[src/rtl/count_down_pkg.sv]
// Shared types and helpers for the multi-channel hh:mm:ss count-down timer.
// Holds the channel FSM encoding, field limits and the clamp/decrement helpers.
package count_down_pkg;

    typedef enum logic [1:0] {
        ST_IDLE  = 2'd0,
        ST_RUN   = 2'd1,
        ST_PAUSE = 2'd2,
        ST_DONE  = 2'd3
    } state_t;

    localparam logic [7:0] SEC_MAX = 8'd59;
    localparam logic [7:0] MIN_MAX = 8'd59;

    typedef struct packed {
        logic [7:0] hrs;
        logic [7:0] mins;
        logic [7:0] secs;
    } hms_t;

    function automatic logic [7:0] clamp8(input logic [7:0] v, input logic [7:0] max_v);
        return (v > max_v) ? max_v : v;
    endfunction

    function automatic logic is_zero(input hms_t t);
        return (t == '0);
    endfunction

    // Borrows through seconds, minutes, hours; 00:00:00 stays put.
    function automatic hms_t dec_hms(input hms_t t);
        hms_t r;
        r = t;
        if (t.secs != 8'd0) begin
            r.secs = t.secs - 8'd1;
        end else if (t.mins != 8'd0) begin
            r.secs = SEC_MAX;
            r.mins = t.mins - 8'd1;
        end else if (t.hrs != 8'd0) begin
            r.secs = SEC_MAX;
            r.mins = MIN_MAX;
            r.hrs  = t.hrs - 8'd1;
        end
        return r;
    endfunction

endpackage

[src/rtl/count_down_mc_tick_gen.sv]
// Shared free-running prescaler: one-cycle tick every CLK_HZ enabled cycles.
module tick_gen #(
    parameter int CLK_HZ = 1000
) (
    input  logic CLK,
    input  logic rst,
    input  logic en,
    output logic tick
);

    localparam int CNT_W = (CLK_HZ > 1) ? $clog2(CLK_HZ) : 1;
    localparam logic [CNT_W-1:0] CNT_MAX = CNT_W'(CLK_HZ - 1);

    logic [CNT_W-1:0] cnt;

    assign tick = en && (cnt == CNT_MAX);

    always_ff @(posedge CLK) begin
        if (rst) begin
            cnt <= '0;
        end else if (en) begin
            cnt <= tick ? '0 : cnt + CNT_W'(1);
        end
    end

endmodule

[src/rtl/count_down_mc.sv]
// CHANNELS independent hh:mm:ss count-down timers on one shared 1 s tick, with registered read-back.
// Build option: define COUNT_DOWN_AUTO_RELOAD_EN to reload the loaded value on expiry instead of stopping.
module count_down_mc
    import count_down_pkg::*;
#(
    parameter int CLK_HZ   = 1000,
    parameter int CHANNELS = 2,
    parameter int HRS_MAX  = 23,
    parameter int CW       = (CHANNELS > 1) ? $clog2(CHANNELS) : 1
) (
    input  logic                CLK,
    input  logic                rst,
    input  logic                en,
    input  logic [CW-1:0]       ch_sel,
    input  logic                load,
    input  logic [7:0]          ld_hrs,
    input  logic [7:0]          ld_mins,
    input  logic [7:0]          ld_secs,
    input  logic                start,
    input  logic                pause,
    input  logic                clr,
    input  logic [CW-1:0]       rd_sel,
    output logic [7:0]          hrs,
    output logic [7:0]          mins,
    output logic [7:0]          seconds,
    output logic [CHANNELS-1:0] running,
    output logic [CHANNELS-1:0] expired,
    output logic                valid
);

    localparam logic [7:0] HRS_MAX8 = 8'(HRS_MAX);

    logic    tick;
    hms_t    ld_val;
    hms_t    ch_time [CHANNELS];
    hms_t    rd_val;
    logic [CW-1:0] rd_sel_q;

    tick_gen #(.CLK_HZ(CLK_HZ)) u_tick_gen (
        .CLK  (CLK),
        .rst  (rst),
        .en   (en),
        .tick (tick)
    );

    assign ld_val.hrs  = clamp8(ld_hrs, HRS_MAX8);
    assign ld_val.mins = clamp8(ld_mins, MIN_MAX);
    assign ld_val.secs = clamp8(ld_secs, SEC_MAX);

    for (genvar i = 0; i < CHANNELS; i++) begin : g_ch
        state_t st, st_nxt;
        hms_t   t, t_nxt;
        logic   ex, ex_nxt;
        logic   run_r, run_nxt;
        logic   sel;
`ifdef COUNT_DOWN_AUTO_RELOAD_EN
        hms_t   rl, rl_nxt;
`endif

        assign sel        = (ch_sel == CW'(i));
        assign ch_time[i] = t;
        assign running[i] = run_r;
        assign expired[i] = ex;

        always_ff @(posedge CLK) begin
            if (rst) begin
                st    <= ST_IDLE;
                t     <= '0;
                ex    <= 1'b0;
                run_r <= 1'b0;
`ifdef COUNT_DOWN_AUTO_RELOAD_EN
                rl    <= '0;
`endif
            end else begin
                st    <= st_nxt;
                t     <= t_nxt;
                ex    <= ex_nxt;
                run_r <= run_nxt;
`ifdef COUNT_DOWN_AUTO_RELOAD_EN
                rl    <= rl_nxt;
`endif
            end
        end

        // Commands for this channel pre-empt its tick; an ignored start still consumes the cycle.
        always_comb begin
            st_nxt = st;
            t_nxt  = t;
            ex_nxt = ex;
`ifdef COUNT_DOWN_AUTO_RELOAD_EN
            rl_nxt = rl;
`endif
            if (sel && clr) begin
                st_nxt = ST_IDLE;
                t_nxt  = '0;
                ex_nxt = 1'b0;
`ifdef COUNT_DOWN_AUTO_RELOAD_EN
                rl_nxt = '0;
`endif
            end else if (sel && load) begin
                st_nxt = ST_IDLE;
                t_nxt  = ld_val;
                ex_nxt = 1'b0;
`ifdef COUNT_DOWN_AUTO_RELOAD_EN
                rl_nxt = ld_val;
`endif
            end else if (sel && start) begin
                if (!is_zero(t)) begin
                    st_nxt = ST_RUN;
                    ex_nxt = 1'b0;
                end
            end else if (sel && pause) begin
                if (st == ST_RUN) begin
                    st_nxt = ST_PAUSE;
                end
            end else if (tick && (st == ST_RUN)) begin
                t_nxt = dec_hms(t);
                if (is_zero(t_nxt)) begin
                    ex_nxt = 1'b1;
`ifdef COUNT_DOWN_AUTO_RELOAD_EN
                    t_nxt  = rl;
`else
                    st_nxt = ST_DONE;
`endif
                end
            end
        end

        always_comb begin
            run_nxt = (st_nxt == ST_RUN);
        end
    end

    always_comb begin
        rd_val = '0;
        for (int i = 0; i < CHANNELS; i++) begin
            if (rd_sel == CW'(i)) begin
                rd_val = ch_time[i];
            end
        end
    end

    // Read-back is one cycle behind the channel registers; valid flags a new value or a new selection.
    always_ff @(posedge CLK) begin
        if (rst) begin
            hrs      <= 8'd0;
            mins     <= 8'd0;
            seconds  <= 8'd0;
            valid    <= 1'b0;
            rd_sel_q <= '0;
        end else begin
            hrs      <= rd_val.hrs;
            mins     <= rd_val.mins;
            seconds  <= rd_val.secs;
            valid    <= (rd_val != {hrs, mins, seconds}) || (rd_sel != rd_sel_q);
            rd_sel_q <= rd_sel;
        end
    end

endmodule

[config.mk]
export PLATFORM = ihp-sg13g2
export DESIGN_NAME = count_down_mc
export DESIGN_NICKNAME = d
export VERILOG_FILES = /design/src/rtl/count_down_pkg.sv /design/src/rtl/count_down_mc_tick_gen.sv /design/src/rtl/count_down_mc.sv
export SDC_FILE = /design/constraint.sdc
export NUM_CORES = 1
export LEC_CHECK = 0
export CORE_UTILIZATION = 40
export CTS_BUF_LIST = sg13g2_buf_4 sg13g2_buf_8 sg13g2_buf_16
export DETAILED_ROUTE_END_ITERATION = 10
export DONT_BUFFER_PORTS = 1
export GPL_ROUTABILITY_DRIVEN = 1
export MAX_ROUTING_LAYER = Metal4
export SYNTH_ARGS = -nofsm -noshare
export SYNTH_HDL_FRONTEND = slang
export SYNTH_SLANG_ARGS = --single-unit
[constraint.sdc]
create_clock -name CLK -period 3 [get_ports CLK]
set_clock_uncertainty 0.05 [all_clocks]
set_input_delay 0.15 -clock CLK [delete_from_list [all_inputs] [get_ports CLK]]
set_output_delay 0.15 -clock CLK [all_outputs]
set_load 0.01 [all_outputs]
==> results.cfg <==
[timing]
slew_headroom_pct = 81.5
max_freq_mhz = 416
drv_slew = 0
worst_pin_slew_ps = 465
fin_setup_tns_ps = 0
finalSetupViolations = 0
hold_violations = 1
timing.final.crit_share_pct = 80.1
whs_ps = -5.03
rsz0062_at_grt = false
min_period_ps = 2400
drv_fanout = 1

[worst_setup_path]
cp.required_ps = 3130
r2r_setup_slack_ps = 600
crit_path_end_kind = flip-flop
critical_path_class = reg -> reg
crit_path_start_kind = flip-flop
worstPathMaxFanout = 8
arrival_ps = 2540

[die]
tapCellCount = 0
rows = 43
dieHeight_microns = 200
core_sq_um = 26800
die_area_sq_um = 40000
io_pins = 62
initial_core_util_pct = 40.7
die_w_microns = 200

[cells_and_area]
nNetsFinal = 832
fill_cells = 1654
final_area_sq_um = 12100
regArea_sq_um = 4510
multi_input_area_sq_um = 5500
layoutNonFillerInstCount = 801
drive_gt1_share_pct = 4.99
syn_to_final_growth_pct = 11.4
num_antenna_cells = 0

[logic_synthesis]
synth.largest_area_cell = dfrbpq_1
synth_top_area_share_pct = 41.4
synth_xor_xnor_area_share_pct = 4.39
ys_types = 38
ys_seq_elements = 92
ys_top_cells_by_count = dfrbpq_1 (92), nor3_1 (54), nand2_1 (53)
synth-simple-area-share_pct = 29.7
synth-compound-area-share_pct = 11.6
synth_area_leaders = dfrbpq_1 (41%), mux2_1 (4.7%), nor3_1 (4.5%)
yosysSeqAreaShare_pct = 41.4
synth_comb_area_leader = simple AND/OR/NAND/NOR gates
synthFlopType = dfrbpq_1
syn_area_sq_um = 10900
synth.most_common_cell = dfrbpq_1
synth.avg_cell_area_sq_um = 15.3
syn_inst = 711
synthMuxAreaShare_pct = 4.66
synth_warnings = 1

[placement]
numPortBuffers = 0
placed_area_sq_um = 11000
place_hpwl_mm = 18.7
place.gp.congestion = 0.736
dpl.cell_count = 755

[flow_run]
maxCapViolCount = 0

[clocking]
cts_buffer_depth = 2
clock_latency_ps = 310
cts_root_buf = buf_8
cts.repair.resized = 0
clock-sinks = 92
cts_tree = built
clk_pin_slew_ps = 30
cts-buffers-inserted = 17
htreeDepth = 4

[power_and_ir_drop]
peakVddDrop_uv = 6520
power_density_nw_per_um2 = 265
power_leakage_nw = 959
finalPower_mw = 3.22

[global_route]
global_route.overflow_total = 0
grt_pass1_wl_mm = 36.6
grt_max_degree = 39
grt_usage_pct = 11.4
antenna_found_initial = 0
grt_pass1_vias = 5222

[route]
wirelength_mm = 24.4
first_iter_violations = 274
dr_total_vias = 5105
first_pass_iters = 4
routed_via_density = 6.37
ant_nets = 0
wire_per_inst_microns = 30.4
drc = 0

[worst_hold_path]
worstHoldPathType = in -> reg

[run_status]
failed_checks = hold timing, fanout limit
status = complete, but fails checks
final timing paths:
check / end / from / cells past startpoint
max: ch_time[1] / u_tick_gen.cnt[5] / 10
min: ch_time[16] / ch_sel / 2
max reg2reg: ch_time[1] / u_tick_gen.cnt[5] / 10
min reg2reg: ch_time[47] / ch_time[47] / 2
cells by family after synthesis:
family | after synthesis
AO/OA/AOI/OAI | 125
other | 1
XOR/XNOR | 33
flip-flops | 92
AND/OR/NAND/NOR | 329
multiplexers | 28
buffers and inverters | 103
critical path, stage by stage, from the launching register on:
cell and delay (ps):
dfrbpq_1 210, nand3_1 130, nor4_2 360, nand3_1 340, buf_1 180, buf_1 150
buf_1 180, nor4_1 160, a221oi_1 60, dlygate4sd3_1 400, nor2_1 50
through the flow:
| step | utilization [%] | setup slack (ps) |
|---|---|---|
| 2_1_floorplan | - | 1530 |
| 3_3_place_gp | 41.2 | 923 |
| 3_5_place_dp | 41.2 | 827 |
| 4_1_cts | 45.1 | 630 |
| 5_1_grt | 45.4 | 381 |
| 6_report | 45.4 | 596 |
area by class of cell:
type / count / share of cell area [%]
timing repair buffer: 47 / 4.23
clock inverter: 4 / 0.179
tie: 92 / 5.50
sequential: 92 / 37.1
multi-input combinational: 515 / 45.3
inverter: 34 / 1.52
clock buffer: 17 / 6.17
metal layers:
layer	routed length, microns	up-vias	track usage, %
Metal5	0	-	-
Metal4	617	0	0
Metal3	12000	90	14.2
Metal2	11800	2378	19.3
Metal1	-	2637	-
placed cells by master, fill, tap and decap left out, drive strengths merged, types with 33 or more instances in the layout:
cell type / count
dfrbpq: 92
nor4: 33
a21oi: 45
o21ai: 51
buf: 45
inv: 38
tiehi: 92
nand2: 54
nor2b: 33
nor3: 58
nor2: 39
registers in the layout, summed over array words and instances (netlist names):
register,flops
ch_time,48
g_ch.ex,2
g_ch.run_r,2
g_ch.st,4
hrs,8
mins,8
rd_sel_q,1
seconds,8
u_tick_gen.cnt,10
valid,1
repair_timing:
item,in CTS,in global routing
setup buffers,0,0
hold buffers,18,1
endpoints found under the hold margin,53,1
report_power, final:
group	total (mW)	switching, mW	internal [mW]
Clock	1.18	0.381	0.803
Sequential	1.74	0.0336	1.71
Combinational	0.296	0.181	0.114
Power figures use the tool's default switching activity.
